<file path="src/rtl/pdn_rail_sequencer.sv">
// Power rail sequencer: ascending PG-gated ramp-up with settle delay, descending timed
// ramp-down, and fault latching on PG timeout or PG loss of an enabled rail.
module pdn_rail_sequencer #(
    parameter int unsigned NUM_RAILS  = 6,
    parameter int unsigned CNT_W      = 16,
    parameter int unsigned SETTLE_CYC = 4,
    parameter int unsigned OFF_DELAY  = 4,
    parameter int unsigned PG_TIMEOUT = 1000,
    localparam int unsigned IDX_W     = $clog2(NUM_RAILS)
) (
    input  logic                 clk,
    input  logic                 rst,
    input  logic                 pwr_on_req,
    input  logic                 pwr_off_req,
    input  logic                 fault_clr,
    input  logic [NUM_RAILS-1:0] rail_pg,
    output logic [NUM_RAILS-1:0] rail_en,
    output logic                 seq_busy,
    output logic                 all_good,
    output logic                 fault,
    output logic [IDX_W-1:0]     fault_rail
);

    typedef enum logic [2:0] {
        StIdle,
        StRampUp,
        StSettle,
        StAllOn,
        StRampDown,
        StFault
    } state_t;

    localparam logic [CNT_W-1:0]     SettleLast  = CNT_W'(SETTLE_CYC - 1);
    localparam logic [CNT_W-1:0]     OffLast     = CNT_W'(OFF_DELAY - 1);
    localparam logic [CNT_W-1:0]     TimeoutLast = CNT_W'(PG_TIMEOUT - 1);
    localparam logic [IDX_W-1:0]     LastIdx     = IDX_W'(NUM_RAILS - 1);
    localparam logic [NUM_RAILS-1:0] OneRail     = NUM_RAILS'(1);

    state_t                 state_q, state_d;
    logic [CNT_W-1:0]       cnt_q, cnt_d;
    logic [IDX_W-1:0]       idx_q, idx_d;
    logic [NUM_RAILS-1:0]   rail_en_q, rail_en_d;
    logic                   seq_busy_q, seq_busy_d;
    logic                   all_good_q, all_good_d;
    logic                   fault_q, fault_d;
    logic [IDX_W-1:0]       fault_rail_q, fault_rail_d;

    logic [NUM_RAILS-1:0]   idx_oh;
    logic [NUM_RAILS-1:0]   pg_fail;
    logic [IDX_W-1:0]       fail_idx;
    logic                   pg_cur;
    logic                   pg_monitor;

    // PG-loss detection: enabled rails without PG, except the rail still ramping.
    always_comb begin
        idx_oh     = OneRail << idx_q;
        pg_cur     = |(rail_pg & idx_oh);
        pg_monitor = (state_q == StRampUp) || (state_q == StSettle) || (state_q == StAllOn);
        pg_fail    = rail_en_q & ~rail_pg;
        if (state_q == StRampUp) begin
            pg_fail = pg_fail & ~idx_oh;
        end
        if (!pg_monitor) begin
            pg_fail = '0;
        end
        // Scan downwards so the lowest failing rail wins.
        fail_idx = '0;
        for (int i = NUM_RAILS - 1; i >= 0; i--) begin
            if (pg_fail[i]) begin
                fail_idx = IDX_W'(i);
            end
        end
    end

    // Next-state and next-output logic for the sequencer FSM.
    always_comb begin
        state_d      = state_q;
        cnt_d        = cnt_q;
        idx_d        = idx_q;
        rail_en_d    = rail_en_q;
        fault_rail_d = fault_rail_q;

        if (|pg_fail) begin
            // PG loss outranks every other transition in a monitored state.
            state_d      = StFault;
            rail_en_d    = '0;
            cnt_d        = '0;
            fault_rail_d = fail_idx;
        end else begin
            unique case (state_q)
                StIdle: begin
                    if (pwr_on_req) begin
                        state_d   = StRampUp;
                        idx_d     = '0;
                        cnt_d     = '0;
                        rail_en_d = OneRail;
                    end
                end
                StRampUp: begin
                    if (!pg_cur && cnt_q == TimeoutLast) begin
                        state_d      = StFault;
                        rail_en_d    = '0;
                        cnt_d        = '0;
                        fault_rail_d = idx_q;
                    end else if (pwr_off_req) begin
                        // Abort: current rail is the highest enabled one.
                        state_d   = StRampDown;
                        rail_en_d = rail_en_q & ~idx_oh;
                        cnt_d     = '0;
                    end else if (pg_cur) begin
                        state_d = StSettle;
                        cnt_d   = '0;
                    end else begin
                        cnt_d = cnt_q + 1'b1;
                    end
                end
                StSettle: begin
                    if (pwr_off_req) begin
                        state_d   = StRampDown;
                        rail_en_d = rail_en_q & ~idx_oh;
                        cnt_d     = '0;
                    end else if (cnt_q == SettleLast) begin
                        cnt_d = '0;
                        if (idx_q == LastIdx) begin
                            state_d = StAllOn;
                        end else begin
                            state_d   = StRampUp;
                            rail_en_d = rail_en_q | (idx_oh << 1);
                            idx_d     = idx_q + 1'b1;
                        end
                    end else begin
                        cnt_d = cnt_q + 1'b1;
                    end
                end
                StAllOn: begin
                    if (pwr_off_req) begin
                        state_d   = StRampDown;
                        idx_d     = LastIdx;
                        rail_en_d = rail_en_q & ~(OneRail << LastIdx);
                        cnt_d     = '0;
                    end
                end
                StRampDown: begin
                    if (cnt_q == OffLast) begin
                        cnt_d = '0;
                        if (idx_q != '0) begin
                            rail_en_d = rail_en_q & ~(idx_oh >> 1);
                            idx_d     = idx_q - 1'b1;
                        end else begin
                            state_d = StIdle;
                        end
                    end else begin
                        cnt_d = cnt_q + 1'b1;
                    end
                end
                StFault: begin
                    if (fault_clr) begin
                        state_d = StIdle;
                        idx_d   = '0;
                        cnt_d   = '0;
                    end
                end
                default: begin
                    state_d   = StIdle;
                    rail_en_d = '0;
                    idx_d     = '0;
                    cnt_d     = '0;
                end
            endcase
        end

        seq_busy_d = (state_d == StRampUp) || (state_d == StSettle) ||
                     (state_d == StRampDown);
        all_good_d = (state_d == StAllOn);
        fault_d    = (state_d == StFault);
    end

    // State and registered outputs; reset drops every enable at once.
    always_ff @(posedge clk or posedge rst) begin
        if (rst) begin
            state_q      <= StIdle;
            cnt_q        <= '0;
            idx_q        <= '0;
            rail_en_q    <= '0;
            seq_busy_q   <= 1'b0;
            all_good_q   <= 1'b0;
            fault_q      <= 1'b0;
            fault_rail_q <= '0;
        end else begin
            state_q      <= state_d;
            cnt_q        <= cnt_d;
            idx_q        <= idx_d;
            rail_en_q    <= rail_en_d;
            seq_busy_q   <= seq_busy_d;
            all_good_q   <= all_good_d;
            fault_q      <= fault_d;
            fault_rail_q <= fault_rail_d;
        end
    end

    assign rail_en    = rail_en_q;
    assign seq_busy   = seq_busy_q;
    assign all_good   = all_good_q;
    assign fault      = fault_q;
    assign fault_rail = fault_rail_q;

endmodule

</file>
<file path="config.mk">
export PLATFORM = asap7
export DESIGN_NAME = pdn_rail_sequencer
export DESIGN_NICKNAME = d
export VERILOG_FILES = /design/src/rtl/pdn_rail_sequencer.sv
export SDC_FILE = /design/constraint.sdc
export NUM_CORES = 1
export LEC_CHECK = 0
export ABC_CLOCK_PERIOD_IN_PS = 840
export BUFFER_PORTS_ARGS = -buffer_cell BUFx2_ASAP7_75t_R
export CORE_AREA = 1 1 10.1 10.3
export CORNER = TC
export CTS_CLUSTER_SIZE = 20
export DETAILED_ROUTE_END_ITERATION = 10
export DIE_AREA = 0 0 11.1 11.3
export GPL_ROUTABILITY_DRIVEN = 0
export GPL_TIMING_DRIVEN = 0
export PLACE_DENSITY = 0.69
export SYNTH_ARGS = -nofsm -noshare
export SYNTH_HDL_FRONTEND = slang
export SYNTH_SLANG_ARGS = --single-unit
export TNS_END_PERCENT = 50
</file>
<file path="constraint.sdc">
# times in ps, capacitances in fF
create_clock -name clk -period 840 [get_ports clk]
set_input_delay 126 -clock clk [delete_from_list [all_inputs] [get_ports clk]]
set_output_delay 126 -clock clk [all_outputs]
set_load 2 [all_outputs]
</file>
==> flow_metrics.env <==
export IMPL_status="completed"
export IMPL_tns_ps=0
export IMPL_ys_warnings_count=1
export IMPL_r2r_start="state_q[1]"
export IMPL_synth_xor_xnor_area_share_pct=2.41
export IMPL_m4WireLength_um=84
export IMPL_grt_max_degree=35
export IMPL_hold_buffers=0
export IMPL_syn_mean_instance_area_um2=0.134
export IMPL_synth_top_area_share_pct=31.8
export IMPL_m3_length_um=417
export IMPL_crit_path_top_delay_cell="DFFASRHQNx1"
export IMPL_routed_via_count=3177
export IMPL_worstPathArrival_ps=449
export IMPL_cp_max_fo=10
export IMPL_numCtsBuffers=5
export IMPL_die_w_um=11.1
export IMPL_synthFlopType="DFFASRHQNx1"
export IMPL_core_um2=83.3
export IMPL_holdCritStartpoint="rail_en[1]"
export IMPL_path_cells="INVx1, OR5x1, AOI22x1, AND3x2, AND2x2, AO21x2, BUFx3, OA211x2"
export IMPL_whs_path_depth=1
export IMPL_syn2layout_area_growth_pct=13.9
export IMPL_rr_endpoint="cnt_q[2]"
export IMPL_grt_pass1_wl_um=1390
export IMPL_drive_above_1_share_pct=36.3
export IMPL_power_total_mw=0.230
export IMPL_n_antenna_cell=0
export IMPL_drtIter0Drc=83
export IMPL_num_io_pins=23
export IMPL_rsz0062_at_grt="false"
export IMPL_required_ps=877
export IMPL_async_reset_ff_share_pct=100
export IMPL_hold_viol_final=0
export IMPL_ctsResizeCount=0
export IMPL_start_util_pct=48.6
export IMPL_slew_headroom_pct=12.0
export IMPL_drv_slew=0
export IMPL_die_h_um=11.3
export IMPL_ys_ff_latch=34
export IMPL_holdPathEnd="rail_en[1]"
export IMPL_crit_type="reg -> reg"
export IMPL_syn_area_um2=40.5
export IMPL_max_freq_ghz=2.43
export IMPL_clockRootBuffer="BUFx2"
export IMPL_ir_worst_vdd_v=0.00137
export IMPL_hp_class="reg -> reg"
export IMPL_fin_crit_sh_pct=49.0
export IMPL_synth_top_area_cell="DFFASRHQNx1"
export IMPL_ant_nets=0
export IMPL_placementRows=34
export IMPL_synth_comb_area_leader="compound AO/OA/AOI/OAI gates"
export IMPL_end_kind="flop"
export IMPL_rr_worst_depth=8
export IMPL_finalSetupViolations=0
export IMPL_dr_pass1_iters=4
export IMPL_slowest_delay_ps=89
export IMPL_clock_path_buffers=2
export IMPL_dieArea_um2=125
export IMPL_ys_seq_area_share_pct=31.8
export IMPL_post_cts_repair_setup_buffers=0
export IMPL_routed_wl_um=859
export IMPL_crit_buf_inv=2
export IMPL_crit_family="simple AND/OR/NAND/NOR gates"
export IMPL_dpl_hpwl_um=650
export IMPL_fillCellCount=481
export IMPL_routedWlPerCell_um=1.99
export IMPL_worstSetupPathDepth=8
export IMPL_yosys_area_share_adder_pct=0
export IMPL_grt_total_usage_pct=8.74
export IMPL_clkLatencyLatePin_ps=55
export IMPL_synthCells=301
export IMPL_cts_sinks=34
export IMPL_start_kind="flop"
export IMPL_wirelength_m2_um=332
export IMPL_grt_pass1_vias=2877
export IMPL_maxCapViolCount=0
export IMPL_leakagePower_nw=38.1
export IMPL_clk_pin_slew_ps=38
export IMPL_routed_via_density=7.35
export IMPL_synth_compound_area_share_pct=29.9
export IMPL_yosysUniqueCellTypes=45
export IMPL_drc=0
export IMPL_finalCriticalPeriod_ps=412
export IMPL_synth_simple_area_share_pct=28.1
export IMPL_fin_skew_ps=5.51
export IMPL_tightest_slew_ps=282
export IMPL_layout_nets=374
export IMPL_netlist_top_cells_area="DFFASRHQNx1 (32%), OAI21x1 (4.6%), AND2x2 (4.1%)"
export IMPL_cellPowerDensity_nw_per_um2=4980
export IMPL_htree_levels=2
export IMPL_r2r_setup_slack_ps=428
export IMPL_cts_tree="built"
export IMPL_portBuffers=22
export IMPL_grt_overflow=0
## layout by cell type (no fill, tap or decap), types with 5 or more instances in the layout
master | netlist | routed
OAI22x1 | 5 | 5
AO31x2 | 6 | 6
OAI21x1 | 16 | 16
AND3x1 | 10 | 10
AO32x1 | 5 | 5
DFFASRHQNx1 | 34 | 34
TIEHIx1 | 1 | 34
AOI21x1 | 6 | 6
OA211x2 | 11 | 11
OR3x1 | 16 | 16
NOR2x1 | 6 | 6
NAND2x1 | 19 | 19
BUFx2 | 9 | 36
OR4x1 | 8 | 8
AND2x2 | 19 | 19
OR2x2 | 9 | 9
AO21x1 | 15 | 15
OA21x2 | 13 | 13
INVx1 | 32 | 32
AND4x1 | 9 | 9
AND3x2 | 5 | 5
## power by group
part           leakage [nW]  switching [mW]  internal (mW)
sequential             5.27          0.0109         0.0518
combinational          32.2          0.0748         0.0656
clock                 0.622          0.0187        0.00784
## kinds of logic (layout without fill, tap and decap cells)
| family | Yosys count | after routing |
|---|---|---|
| compound gates | 96 | 96 |
| xor+xnor | 6 | 6 |
| buf+inv | 50 | 80 |
| flops | 34 | 34 |
| other cells | 1 | 34 |
| simple gates | 114 | 114 |
## layout make-up
type                    count  area (um2)  area share, %
well taps                  68        1.98           4.30
flip-flops and latches     34        12.9           27.9
clock inverters             3       0.248          0.537
multi-input cells         216        24.4           53.0
tie cells                  34        1.49           3.22
repair buffers             22        1.60           3.48
plain buffers              18        1.71           3.70
inverters                  32        1.40           3.04
clock buffers               5       0.365          0.790
## worst max path at each step
stage,end,slack [ps],start
3_5_place_dp,cnt_q[2],425,rail_pg[3]
4_1_cts,cnt_q[2],436,state_q[1]
3_3_place_gp,cnt_q[15],427,rail_pg[5]
5_1_grt,cnt_q[4],419,state_q[1]
2_1_floorplan,cnt_q[15],464,rail_pg[2]
6_report,cnt_q[2],428,state_q[1]
## metrics by stage
step / area, um2 / instances / util [%] / worst slack, ps / hold WS [ps]
3_5_place_dp: 45.5 / 424 / 54.6 / 425 / 56.4
3_3_place_gp: 45.5 / 424 / 54.6 / 427 / 56.3
5_1_grt: 46.1 / 432 / 55.4 / 419 / 56.3
4_1_cts: 46.1 / 432 / 55.4 / 436 / 54.4
2_1_floorplan: 41.9 / 334 / - / 464 / 54.7
6_report: 46.1 / 432 / 55.4 / 428 / 54.2
## sequential cells by signal (all words and copies together) (netlist names)
| register | cells |
|---|---|
| all_good | 1 |
| fault_rail | 3 |
| rail_en | 6 |
| fault | 1 |
| idx_q | 3 |
| state_q | 3 |
| cnt_q | 16 |
| seq_busy | 1 |
## metal layers
layer / part of all wire (%) / GRT usage, % / vias up
M4: 9.8 / 1.61 / 32
M3: 49 / 17.8 / 209
M7: 0 / 0 / -
M5: 2.9 / 2.39 / 0
M1: - / - / 1182
M2: 39 / 20.7 / 1754
M6: 0 / 0 / 0
## synth_stat cells (2+ instances only)
cell         number
NOR2x1            6
OR3x1            16
DFFASRHQNx1      34
AO21x2            2
AO32x1            5
OAI21x1          16
OR4x1             8
OA22x2            4
AOI22x1           3
NAND3x2           2
BUFx2             9
OAI22x1           5
AO21x1           15
AOI221x1          2
AO22x1            3
AND4x1            9
INVx1            32
AOI21x1           6
NAND2x1          19
OR5x1             4
OA21x2           13
BUFx6f            4
AO31x2            6
OR2x2             9
XOR2x2            4
BUFx3             4
AND3x2            5
OA211x2          11
AND3x1           10
NAND3x1           2
AND2x2           19
(Power assumes the default switching activity.)
